===== src/rtl/bin2bcd_dabble.sv =====
// Sequential shift-and-add-3 binary-to-BCD converter, 2*W cycles from accepted start to the one-cycle DONE pulse.
// Optional truncation detection is built only when BCD_OVF_EN is defined; otherwise out_ovf is tied low.
module bin2bcd_dabble #(
    parameter int W      = 8,
    parameter int DIGITS = 3
) (
    input  logic                  clk,
    input  logic                  rst,
    input  logic                  in_init,
    input  logic [W-1:0]          in_bin,
    output logic [4*DIGITS-1:0]   out_bcd,
    output logic                  out_busy,
    output logic                  out_DONE,
    output logic                  out_ovf
);

    localparam int BW = 4 * DIGITS;
    localparam int CW = $clog2(W + 1);

    typedef enum logic [1:0] {
        IDLE   = 2'd0,
        ADJUST = 2'd1,
        SHIFT  = 2'd2,
        DONE   = 2'd3
    } state_t;

    state_t          state_q, state_d;
    logic [W-1:0]    bin_q, bin_d;
    logic [BW-1:0]   acc_q, acc_d;
    logic [CW-1:0]   cnt_q, cnt_d;
    logic [BW-1:0]   out_bcd_q, out_bcd_d;
    logic [BW-1:0]   acc_adj;
    logic [BW+W-1:0] work_sh;

`ifdef BCD_OVF_EN
    logic            ovf_acc_q, ovf_acc_d;
    logic            out_ovf_q, out_ovf_d;
    logic            shift_ovf;
`endif

    // Every digit is corrected independently; a digit never exceeds 9 here, so +3 cannot wrap.
    always_comb begin
        acc_adj = acc_q;
        for (int i = 0; i < DIGITS; i++) begin
            if (acc_q[4*i +: 4] >= 4'd5) begin
                acc_adj[4*i +: 4] = acc_q[4*i +: 4] + 4'd3;
            end
        end
    end

    assign work_sh = {acc_q, bin_q} << 1;

    always_comb begin
        state_d   = state_q;
        bin_d     = bin_q;
        acc_d     = acc_q;
        cnt_d     = cnt_q;
        out_bcd_d = out_bcd_q;
`ifdef BCD_OVF_EN
        ovf_acc_d = ovf_acc_q;
        out_ovf_d = out_ovf_q;
        shift_ovf = ovf_acc_q | acc_q[BW-1];
`endif
        case (state_q)
            IDLE: begin
                if (in_init) begin
                    bin_d   = in_bin;
                    acc_d   = '0;
                    cnt_d   = CW'(W);
`ifdef BCD_OVF_EN
                    ovf_acc_d = 1'b0;
`endif
                    state_d = ADJUST;
                end
            end
            ADJUST: begin
                acc_d   = acc_adj;
`ifdef BCD_OVF_EN
                // A top digit of 8 or more is guaranteed to carry out on the next shift.
                if (acc_adj[BW-1 -: 4] >= 4'd8) begin
                    ovf_acc_d = 1'b1;
                end
`endif
                state_d = SHIFT;
            end
            SHIFT: begin
                acc_d = work_sh[W +: BW];
                bin_d = work_sh[W-1:0];
                cnt_d = cnt_q - CW'(1);
`ifdef BCD_OVF_EN
                ovf_acc_d = shift_ovf;
`endif
                if (cnt_q == CW'(1)) begin
                    out_bcd_d = work_sh[W +: BW];
`ifdef BCD_OVF_EN
                    out_ovf_d = shift_ovf;
`endif
                    state_d   = DONE;
                end else begin
                    state_d   = ADJUST;
                end
            end
            DONE: begin
                state_d = IDLE;
            end
            default: begin
                state_d = IDLE;
            end
        endcase
    end

    always_ff @(posedge clk) begin
        if (rst) begin
            state_q   <= IDLE;
            bin_q     <= '0;
            acc_q     <= '0;
            cnt_q     <= '0;
            out_bcd_q <= '0;
`ifdef BCD_OVF_EN
            ovf_acc_q <= 1'b0;
            out_ovf_q <= 1'b0;
`endif
        end else begin
            state_q   <= state_d;
            bin_q     <= bin_d;
            acc_q     <= acc_d;
            cnt_q     <= cnt_d;
            out_bcd_q <= out_bcd_d;
`ifdef BCD_OVF_EN
            ovf_acc_q <= ovf_acc_d;
            out_ovf_q <= out_ovf_d;
`endif
        end
    end

    assign out_bcd  = out_bcd_q;
    assign out_busy = (state_q == ADJUST) || (state_q == SHIFT);
    assign out_DONE = (state_q == DONE);
`ifdef BCD_OVF_EN
    assign out_ovf  = out_ovf_q;
`else
    assign out_ovf  = 1'b0;
`endif

endmodule


===== config.mk =====
export PLATFORM = asap7
export DESIGN_NAME = bin2bcd_dabble
export DESIGN_NICKNAME = d
export VERILOG_FILES = /design/src/rtl/bin2bcd_dabble.sv
export SDC_FILE = /design/constraint.sdc
export NUM_CORES = 1
export LEC_CHECK = 0
export BUFFER_PORTS_ARGS = -buffer_cell BUFx2_ASAP7_75t_R
export CORE_MARGIN = 1
export CORE_UTILIZATION = 45
export CORNER = TC
export DETAILED_ROUTE_END_ITERATION = 10
export MAX_ROUTING_LAYER = M5
export PLACE_DENSITY = 0.66
export SETUP_SLACK_MARGIN = 5.0
export SYNTH_ARGS = -nofsm -noshare
export SYNTH_HDL_FRONTEND = slang
export SYNTH_SLANG_ARGS = --single-unit
export TNS_END_PERCENT = 1

===== constraint.sdc =====
# times in ps, capacitances in fF
create_clock -name clk -period 280 [get_ports clk]
set_clock_uncertainty 10 [all_clocks]
set_input_delay 14 -clock clk [delete_from_list [all_inputs] [get_ports clk]]
set_output_delay 14 -clock clk [all_outputs]
set_load 2 [all_outputs]

==> impl_metrics.tcl, run 1 <==
set metrics [dict create \
    outcome "finished, final reports clean" \
    seqPwrFrac_pct 55.0 \
    fmax_mhz 3770 \
    setup_tns_ps 0 \
    grt.total_usage_pct 8.54 \
    ys_ff_latch 38 \
    nets 273 \
    p_int_mw 0.237 \
    start_util_pct 46.8 \
    sw_frac_of_total_pct 29.3 \
    num_rows 29 \
    io_pins 26 \
    slew_viol_final 0 \
    first_pass_iters 4 \
    nFillCells 340 \
    p_switching_mw 0.0980 \
    die_h_um 10.1 \
    finalSetupViolations 0 \
    die_area_sq_um 101 \
    overflow 0 \
    cp_cell_sequence "BUFx3 > AND2x4 > AND5x2 > NAND2x1 > OA211x2" \
    clk_latency_ps 51 \
    slew_headroom_pct 74.9 \
    start_kind "register" \
    dr.first_iter.drc_count 55 \
    syn_avg_cell_area_sq_um 0.131 \
    cts_max_path_buffers 2 \
    clock_power_share_pct 21.9 \
    leakage_nw 28.4 \
    fin_crit_sh_pct 94.7 \
    fp.coreArea_sq_um 62.6 \
    clk_pin_slew_ps 32 \
    dr_total_vias 2053 \
    io_buffer_count 24 \
    clock_sinks 38 \
    cts_tree "built" \
    drc 0 \
    r2r_start "state_q[0]" \
    cp_data_required_time_ps 318 \
    fin_crit_ps 265 \
    worst-setup-path-type "reg -> reg" \
    rsz0062_at_grt "no" \
    n_antenna_cell 0 \
    p_total_mw 0.335 \
    min-delay-start "rst" \
    area_delta_synth_final_pct 14.3 \
    die_w_um 10.1 \
    critPathMaxStageDelay_ps 74 \
    cap_viol_max_count 0 \
    post_synth_num_cell_types 32 \
    endpoint_kind "register" \
    dp_hpwl_um 357 \
    synthesis.area_sq_um 29.3 \
    finalWirelength_um 498 \
    syn_inst 223 \
    h-tree-depth 2 \
    grt_start_max_net_pins 19 \
    wl_per_cell_um 1.56 \
    finalWeightedCongestion 0.541 \
    finalHoldViolCount 0 \
    cts_made_buffers 5 \
    syn_nets 234 \
    vias_per_cell 6.42 \
    tightest_slew_ps 80.3 \
    drive_gt1_share_pct 37.0 \
    ant_nets 0 \
    ir_drop_v 0.00206 \
    crit_path_top_delay_cell "DFFHQNx1" \
    crit_path_start "state_q[0]" \
    grt_pass1_wl_um 852 \
    synth.yosys.seq_area_share_pct 37.8 \
    p_per_area_mw_per_mm2 10000 \
    root_buffer "BUFx2" \
    hp-class "in -> reg" \
    ys_warn_count 1 \
    worstPathMaxFanout 16 \
    p_comb_share_pct 23.1 \
    arrival_ps 304 \
    grt_pass1_vias 1934 \
]
## path summary, 6_finish.rpt
path | to | slack [ps] | cells after the start
max | out_bcd[11] | 15 | 5
min | cnt_q[2] | 2 | 3
max reg2reg | out_bcd[11] | 15 | 5
min reg2reg | bin_q[3] | 47 | 1
## layer usage
layer | vias up | GRT usage, % | wire (um)
M2 | 1093 | 15.7 | 216
M4 | 18 | 2.43 | 35
M7 | - | - | 0
M5 | 0 | 2.45 | 19
M3 | 90 | 11.7 | 227
M6 | 0 | - | 0
M1 | 852 | - | -
## state kept, by name (all words and copies together), names as in the netlist
| signal | cells |
|---|---|
| acc_q | 12 |
| state_q | 2 |
| out_bcd | 12 |
| bin_q | 8 |
| cnt_q | 4 |
## worst max-delay path, delay by kind of cell, from the launching register on
family / cells / cell delay (ps)
flops: 1 / 74
compound gates: 1 / 36
buf+inv: 1 / 35
simple gates: 3 / 104
## cells in the final DEF (no fill, tap or decap), types with 2 or more instances in the layout
cell      Yosys  layout
OR4x1         3       3
AOI21x1       3       3
NAND2x2       2       2
DFFHQNx1     38      38
OR5x1         2       2
OAI21x1       8       8
BUFx2        10      45
AO221x1       7       7
AO21x1        7       7
AOI211x1      9       9
BUFx3         2       9
INVx1        30      30
AND2x2        3       3
NAND2x1      32      32
AND4x1        4       4
OA211x2      22      22
OR3x1         4       4
AND3x1       15      15
AO21x2        3       3
OA21x2        5       5
## what timing repair did
action,CTS,global route
hold endpoints to repair,12,0
setup buffers,0,1
endpoints found under the setup margin,0,1
hold buffers,14,0
gates resized for setup,0,0
## Yosys cell counts
library cell | number | area (sq um)
AND2x2 | 3 | 0.262
AND2x4 | 1 | 0.146
AND3x1 | 15 | 1.31
AND3x2 | 1 | 0.102
AND4x1 | 4 | 0.408
AND5x2 | 1 | 0.292
AO21x1 | 7 | 0.612
AO21x2 | 3 | 0.306
AO221x1 | 7 | 1.02
AO22x1 | 1 | 0.131
AO32x1 | 1 | 0.117
AOI211x1 | 9 | 1.57
AOI21x1 | 3 | 0.350
BUFx12f | 2 | 0.525
BUFx2 | 10 | 0.729
BUFx3 | 2 | 0.175
BUFx6f | 2 | 0.292
DFFHQNx1 | 38 | 11.1
INVx1 | 30 | 1.31
INVx3 | 1 | 0.0729
INVx6 | 1 | 0.117
NAND2x1 | 32 | 2.80
NAND2x2 | 2 | 0.292
OA211x2 | 22 | 2.57
OA21x2 | 5 | 0.510
OAI21x1 | 8 | 0.933
OR2x6 | 1 | 0.175
OR3x1 | 4 | 0.350
OR4x1 | 3 | 0.306
OR5x1 | 2 | 0.233
TIELOx1 | 1 | 0.0437
XNOR2x2 | 1 | 0.160
## area by class of cell
type | instances | area [sq um] | area share [%]
inverter | 32 | 1.50 | 4.48
timing repair buffer | 48 | 3.70 | 11.1
clock buffer | 7 | 0.510 | 1.52
multi-input combinational | 136 | 15.0 | 44.7
tie | 1 | 0.0437 | 0.131
sequential | 38 | 11.1 | 33.1
tap | 58 | 1.69 | 5.05
## power by group through the flow
stage	logic [mW]	clock network (mW)	registers, mW
after global placement	0.0735	0	0.191
after floorplan	0.0663	0	0.190
after detailed placement	0.0737	0	0.191
after CTS	0.0771	0.0753	0.184
final	0.0774	0.0734	0.184
after global routing	0.0819	0.0798	0.185
## kinds of logic (layout without fill, tap and decap cells)
kind of cell              Yosys count  in the layout  synth area share [%]
xor gates and xnor gates            1              1                 0.547
AOI/OAI and AO/OA                  66             66                  27.7
DFF                                38             38                  37.8
other                               1              1                 0.149
and+or+nand+nor                    69             69                  22.8
buffers and inverters              48             87                  11.0
## per-stage QoR
| stage | utilization, % | instance area (sq um) | hold WS, ps | setup WS [ps] | cells |
|---|---|---|---|---|---|
| global placement | 50.9 | 31.9 | 26.5 | 22.1 | 298 |
| detailed placement | 50.9 | 31.9 | 26.8 | 18.2 | 298 |
| floorplan | - | 29.3 | 8.63 | 35.5 | 223 |
| finish | 53.5 | 33.5 | 1.99 | 14.8 | 320 |
| global route | 53.5 | 33.5 | 1.03 | 6.06 | 320 |
| CTS | 53.4 | 33.4 | 0.481 | 12.7 | 319 |
(Power assumes the default switching activity.)
==> inputs of run 2 (changes only) <==
MAX_ROUTING_LAYER = not set   (was M5)
==> impl_metrics.tcl, run 2 (same netlist as run 1, synthesis figures left out) <==
set metrics [dict create \
    io_pins 26 \
    ant_nets 0 \
    min-delay-start "rst" \
    hold-path-cell-count 3 \
    seqPwrFrac_pct 54.9 \
    vias_per_cell 6.53 \
    grt_start_max_net_pins 19 \
    p_switching_mw 0.0984 \
    outcome "finished, final reports clean" \
    first_pass_iters 3 \
    slew_headroom_pct 74.4 \
    finalHoldViolCount 0 \
    dr_total_vias 2082 \
    finalSetupViolations 0 \
    die_w_um 10.1 \
    nets 272 \
    ir_drop_v 0.00223 \
    drc 0 \
    endpoint_kind "register" \
    grt_pass1_vias 1925 \
    root_buffer "BUFx2" \
    start_kind "register" \
    die_area_sq_um 101 \
    start_util_pct 46.8 \
    critPathMaxStageDelay_ps 76 \
    n_antenna_cell 0 \
    finalWeightedCongestion 0.507 \
    place_area_sq_um 31.9 \
    clk_pin_slew_ps 33 \
    p_comb_share_pct 23.0 \
    p_total_mw 0.335 \
    cp_data_required_time_ps 319 \
    num_rows 29 \
    die_h_um 10.1 \
    fin_crit_sh_pct 95.4 \
    finalNonFillerCells 319 \
    postLayoutCoreUtil_pct 53.4 \
    rsz0062_at_grt "no" \
    whs_ps 2.81 \
    m2_length_um 216 \
    worstPathMaxFanout 16 \
    h-tree-depth 2 \
    overflow 0 \
    final_cell_mix "BUFx2 (45), DFFHQNx1 (38), NAND2x1 (32), INVx1 (30), OA211x2 (22)" \
    dr.first_iter.drc_count 38 \
    critPathTopFamily "simple AND/OR/NAND/NOR gates" \
    final_common_cell "BUFx2" \
    arrival_ps 306 \
    clk_latency_ps 51 \
    pre_cts_ws_ps 18.8 \
    dr_wl_m3_um 224 \
    io_buffer_count 24 \
    rr_endpoint "out_bcd[11]" \
    cp_cell_sequence "BUFx3 > AND2x4 > AND5x2 > NAND2x1 > OA211x2" \
    highest_layer "M5" \
    clock_power_share_pct 22.1 \
    hp-class "in -> reg" \
    grt.total_usage_pct 6.43 \
    setup_slack_ps 12.8 \
    fp.coreArea_sq_um 62.6 \
    worst-setup-path-type "reg -> reg" \
    cts_max_path_buffers 2 \
    fin_crit_ps 267 \
    cts_tree "built" \
    setup_tns_ps 0 \
    cap_viol_max_count 0 \
    grt_pass1_wl_um 844 \
    hold_path_end "cnt_q[2]" \
    r2r_start "state_q[0]" \
    place_inst 298 \
    p_per_area_mw_per_mm2 10000 \
    reg2reg_depth 5 \
    wl_per_cell_um 1.55 \
    cts_made_buffers 5 \
    sw_frac_of_total_pct 29.4 \
    cp_num_buf_inv 1 \
    fmax_mhz 3740 \
    tightest_slew_ps 82.1 \
    drive_gt1_share_pct 36.8 \
    dp_hpwl_um 353 \
    p_int_mw 0.237 \
    crit_path_top_delay_cell "DFFHQNx1" \
    r2r_slack_ps 13 \
    clock_sinks 38 \
    area_delta_synth_final_pct 14.0 \
    slew_viol_final 0 \
    finalWirelength_um 494 \
    leakage_nw 28.3 \
    dr_wl_m4_um 36 \
    postCtsSetupBuffers 0 \
    final_area_sq_um 33.4 \
]
-- run 2: cell count changes in the layout (fill, tap and decap cells not counted), sizes merged --
cell  previous run  this run
BUF             55        54
-- run 2: tightest hold or removal path, stage by stage --
cell     delay [ps]
BUFx2            13
BUFx2            38
AOI21x1          15
-- run 2: layout make-up --
type	instances	area, sq um
clock buffer	7	0.510
fill	338	29.2
inverter	32	1.50
multi-input combinational	136	15.0
sequential	38	11.1
tap	58	1.69
tie	1	0.0437
timing repair buffer	47	3.62
-- run 2: how the worst max path moves through the flow --
| stage | cells after the start | to | slack (ps) | from |
|---|---|---|---|---|
| floorplan | 6 | out_bcd[9] | 36 | cnt_q[0] |
| global placement | 4 | out_bcd[11] | 22 | state_q[0] |
| detailed placement | 5 | out_bcd[3] | 19 | state_q[0] |
| CTS | 4 | out_busy | 15 | state_q[0] |
| global route | 4 | out_busy | 5 | state_q[0] |
| finish | 5 | out_bcd[11] | 13 | state_q[0] |
-- run 2: power by group through the flow --
stage                     clock (mW)  combinational (mW)  sequential [mW]
after CTS                     0.0761              0.0770            0.184
after global placement             0              0.0735            0.191
after global routing          0.0804              0.0810            0.185
after detailed placement           0              0.0736            0.191
final                         0.0739              0.0770            0.184
after floorplan                    0              0.0663            0.190
-- run 2: repair_timing --
action / 4_1_cts / 5_1_grt
setup endpoints to repair: 0 / 0
gates resized for setup: 0 / 0
hold buffers: 14 / 0
hold endpoints to repair: 12 / 0
-- run 2: layer usage --
layer | vias up | GRT usage, %
M1 | 850 | -
M2 | 1139 | 14.8
M3 | 76 | 11.9
M4 | 17 | 2.68
M5 | 0 | 2.07
M6 | 0 | 0
M7 | - | 0
==> inputs of run 3 (changes only) <==
clock period = 310 ps   (was 280 ps; I/O delays follow)
==> impl_metrics.tcl, run 3 (same netlist as run 1, synthesis figures left out) <==
set metrics [dict create \
    m2_length_um 225 \
    grt_pass1_wl_um 828 \
    fp.coreArea_sq_um 62.6 \
    hp-class "in -> reg" \
    finalSetupViolations 0 \
    endpoint_kind "register" \
    fin_crit_sh_pct 89.7 \
    root_buffer "BUFx2" \
    die_w_um 10.1 \
    dr_wl_m4_um 29 \
    leakage_nw 27.6 \
    wl_per_cell_um 1.59 \
    cap_viol_max_count 0 \
    dr_total_vias 2030 \
    grt.total_usage_pct 6.43 \
    ant_nets 0 \
    grt_start_max_net_pins 22 \
    outcome "finished, final reports clean" \
    reg2reg_depth 5 \
    clock_sinks 38 \
    dp_hpwl_um 340 \
    io_pins 26 \
    nets 266 \
    finalWirelength_um 499 \
    arrival_ps 310 \
    place_area_sq_um 31.3 \
    drc 0 \
    finalWeightedCongestion 0.499 \
    clk_pin_slew_ps 36 \
    num_rows 29 \
    multi_input_area_sq_um 15.0 \
    overflow 0 \
    hold_path_end "cnt_q[2]" \
    area_delta_synth_final_pct 12.8 \
    r2r_slack_ps 32 \
    die_area_sq_um 101 \
    final_area_sq_um 33.1 \
    setup_tns_ps 0 \
    cts_made_buffers 5 \
    start_util_pct 46.8 \
    grt_pass1_vias 1859 \
    finalHoldViolCount 0 \
    drive_gt1_share_pct 35.5 \
    register_area_sq_um 11.1 \
    cp_data_required_time_ps 342 \
    r2r_start "state_q[1]" \
    cts_max_path_buffers 2 \
    first_pass_iters 2 \
    final_cell_mix "BUFx2 (44), DFFHQNx1 (38), NAND2x1 (32), INVx1 (30), OA211x2 (22)" \
    ir_drop_v 0.00225 \
    slew_headroom_pct 69.4 \
    fmax_mhz 3590 \
    n_antenna_cell 0 \
    slew_viol_final 0 \
    rsz0062_at_grt "no" \
    postCtsSetupBuffers 0 \
    cts_tree "built" \
    worstPathMaxFanout 9 \
    start_kind "register" \
    final_common_cell "BUFx2" \
    nFillCells 334 \
    dr.first_iter.drc_count 36 \
    rr_endpoint "acc_q[4]" \
    clk_latency_ps 53 \
    vias_per_cell 6.46 \
    io_buffer_count 24 \
    dr_wl_m3_um 228 \
    tightest_slew_ps 97.8 \
    worst-setup-path-type "reg -> reg" \
    die_h_um 10.1 \
    h-tree-depth 2 \
    fin_crit_ps 278 \
    p_per_area_mw_per_mm2 9630 \
    min-delay-start "rst" \
    hold-path-cell-count 3 \
]
-- run 3: cell count changes in the layout (fill, tap and decap cells not counted), sizes merged --
cell  previous run  this run
BUF             54        49
-- run 3: critical path: stages (launching register included) --
cell and delay [ps]:
DFFHQNx1 94, OR2x6 42, OAI21x1 14, AO21x1 45, AO221x1 33, AND3x2 28
-- run 3: worst max-delay path by stage --
stage	to	cells past startpoint	start
2_1_floorplan	out_bcd[9]	6	cnt_q[0]
3_3_place_gp	acc_q[4]	5	state_q[1]
3_5_place_dp	acc_q[4]	5	state_q[1]
4_1_cts	acc_q[4]	5	state_q[1]
5_1_grt	acc_q[4]	5	state_q[1]
6_report	acc_q[4]	5	state_q[1]
-- run 3: final cells by class --
| class | instances | share of cell area [%] |
|---|---|---|
| multi-input combinational | 136 | 45.2 |
| sequential | 38 | 33.5 |
| timing repair buffer | 41 | 9.17 |
| tap | 58 | 5.11 |
| inverter | 32 | 4.54 |
| clock buffer | 8 | 2.29 |
| tie | 1 | 0.132 |
-- run 3: repair_timing --
action                    CTS  global route
resized for setup           0             0
hold endpoints to repair   12             0
hold buffers               14             0
-- run 3: power breakdown --
part           total, mW  switching, mW  internal (mW)  leakage (nW)
logic             0.0629         0.0320         0.0308          18.3
registers          0.170         0.0123          0.157          8.47
clock network     0.0858         0.0469         0.0389         0.853
total              0.318         0.0913          0.227          27.6
-- run 3: layer usage --
metal  up-vias  track usage (%)  share of wire (%)
M3          78             11.9                 46
M7           -                0                  0
M4          18             2.43                5.8
M1         839                -                  -
M5           0             2.03                2.8
M2        1095             15.1                 45
M6           0                0                  0
-- run 3: per-stage QoR --
stage | worst slack [ps] | hold slack (ps) | std cells | utilization (%) | power [mW]
floorplan | 65.5 | 10.1 | 223 | - | 0.232
global placement | 35.9 | 27.9 | 292 | 50.0 | 0.235
detailed placement | 32.2 | 28.5 | 292 | 50.0 | 0.236
CTS | 31.8 | 0.177 | 314 | 52.8 | 0.320
global route | 23.1 | 0.985 | 314 | 52.8 | 0.328
finish | 31.8 | 2.10 | 314 | 52.8 | 0.318
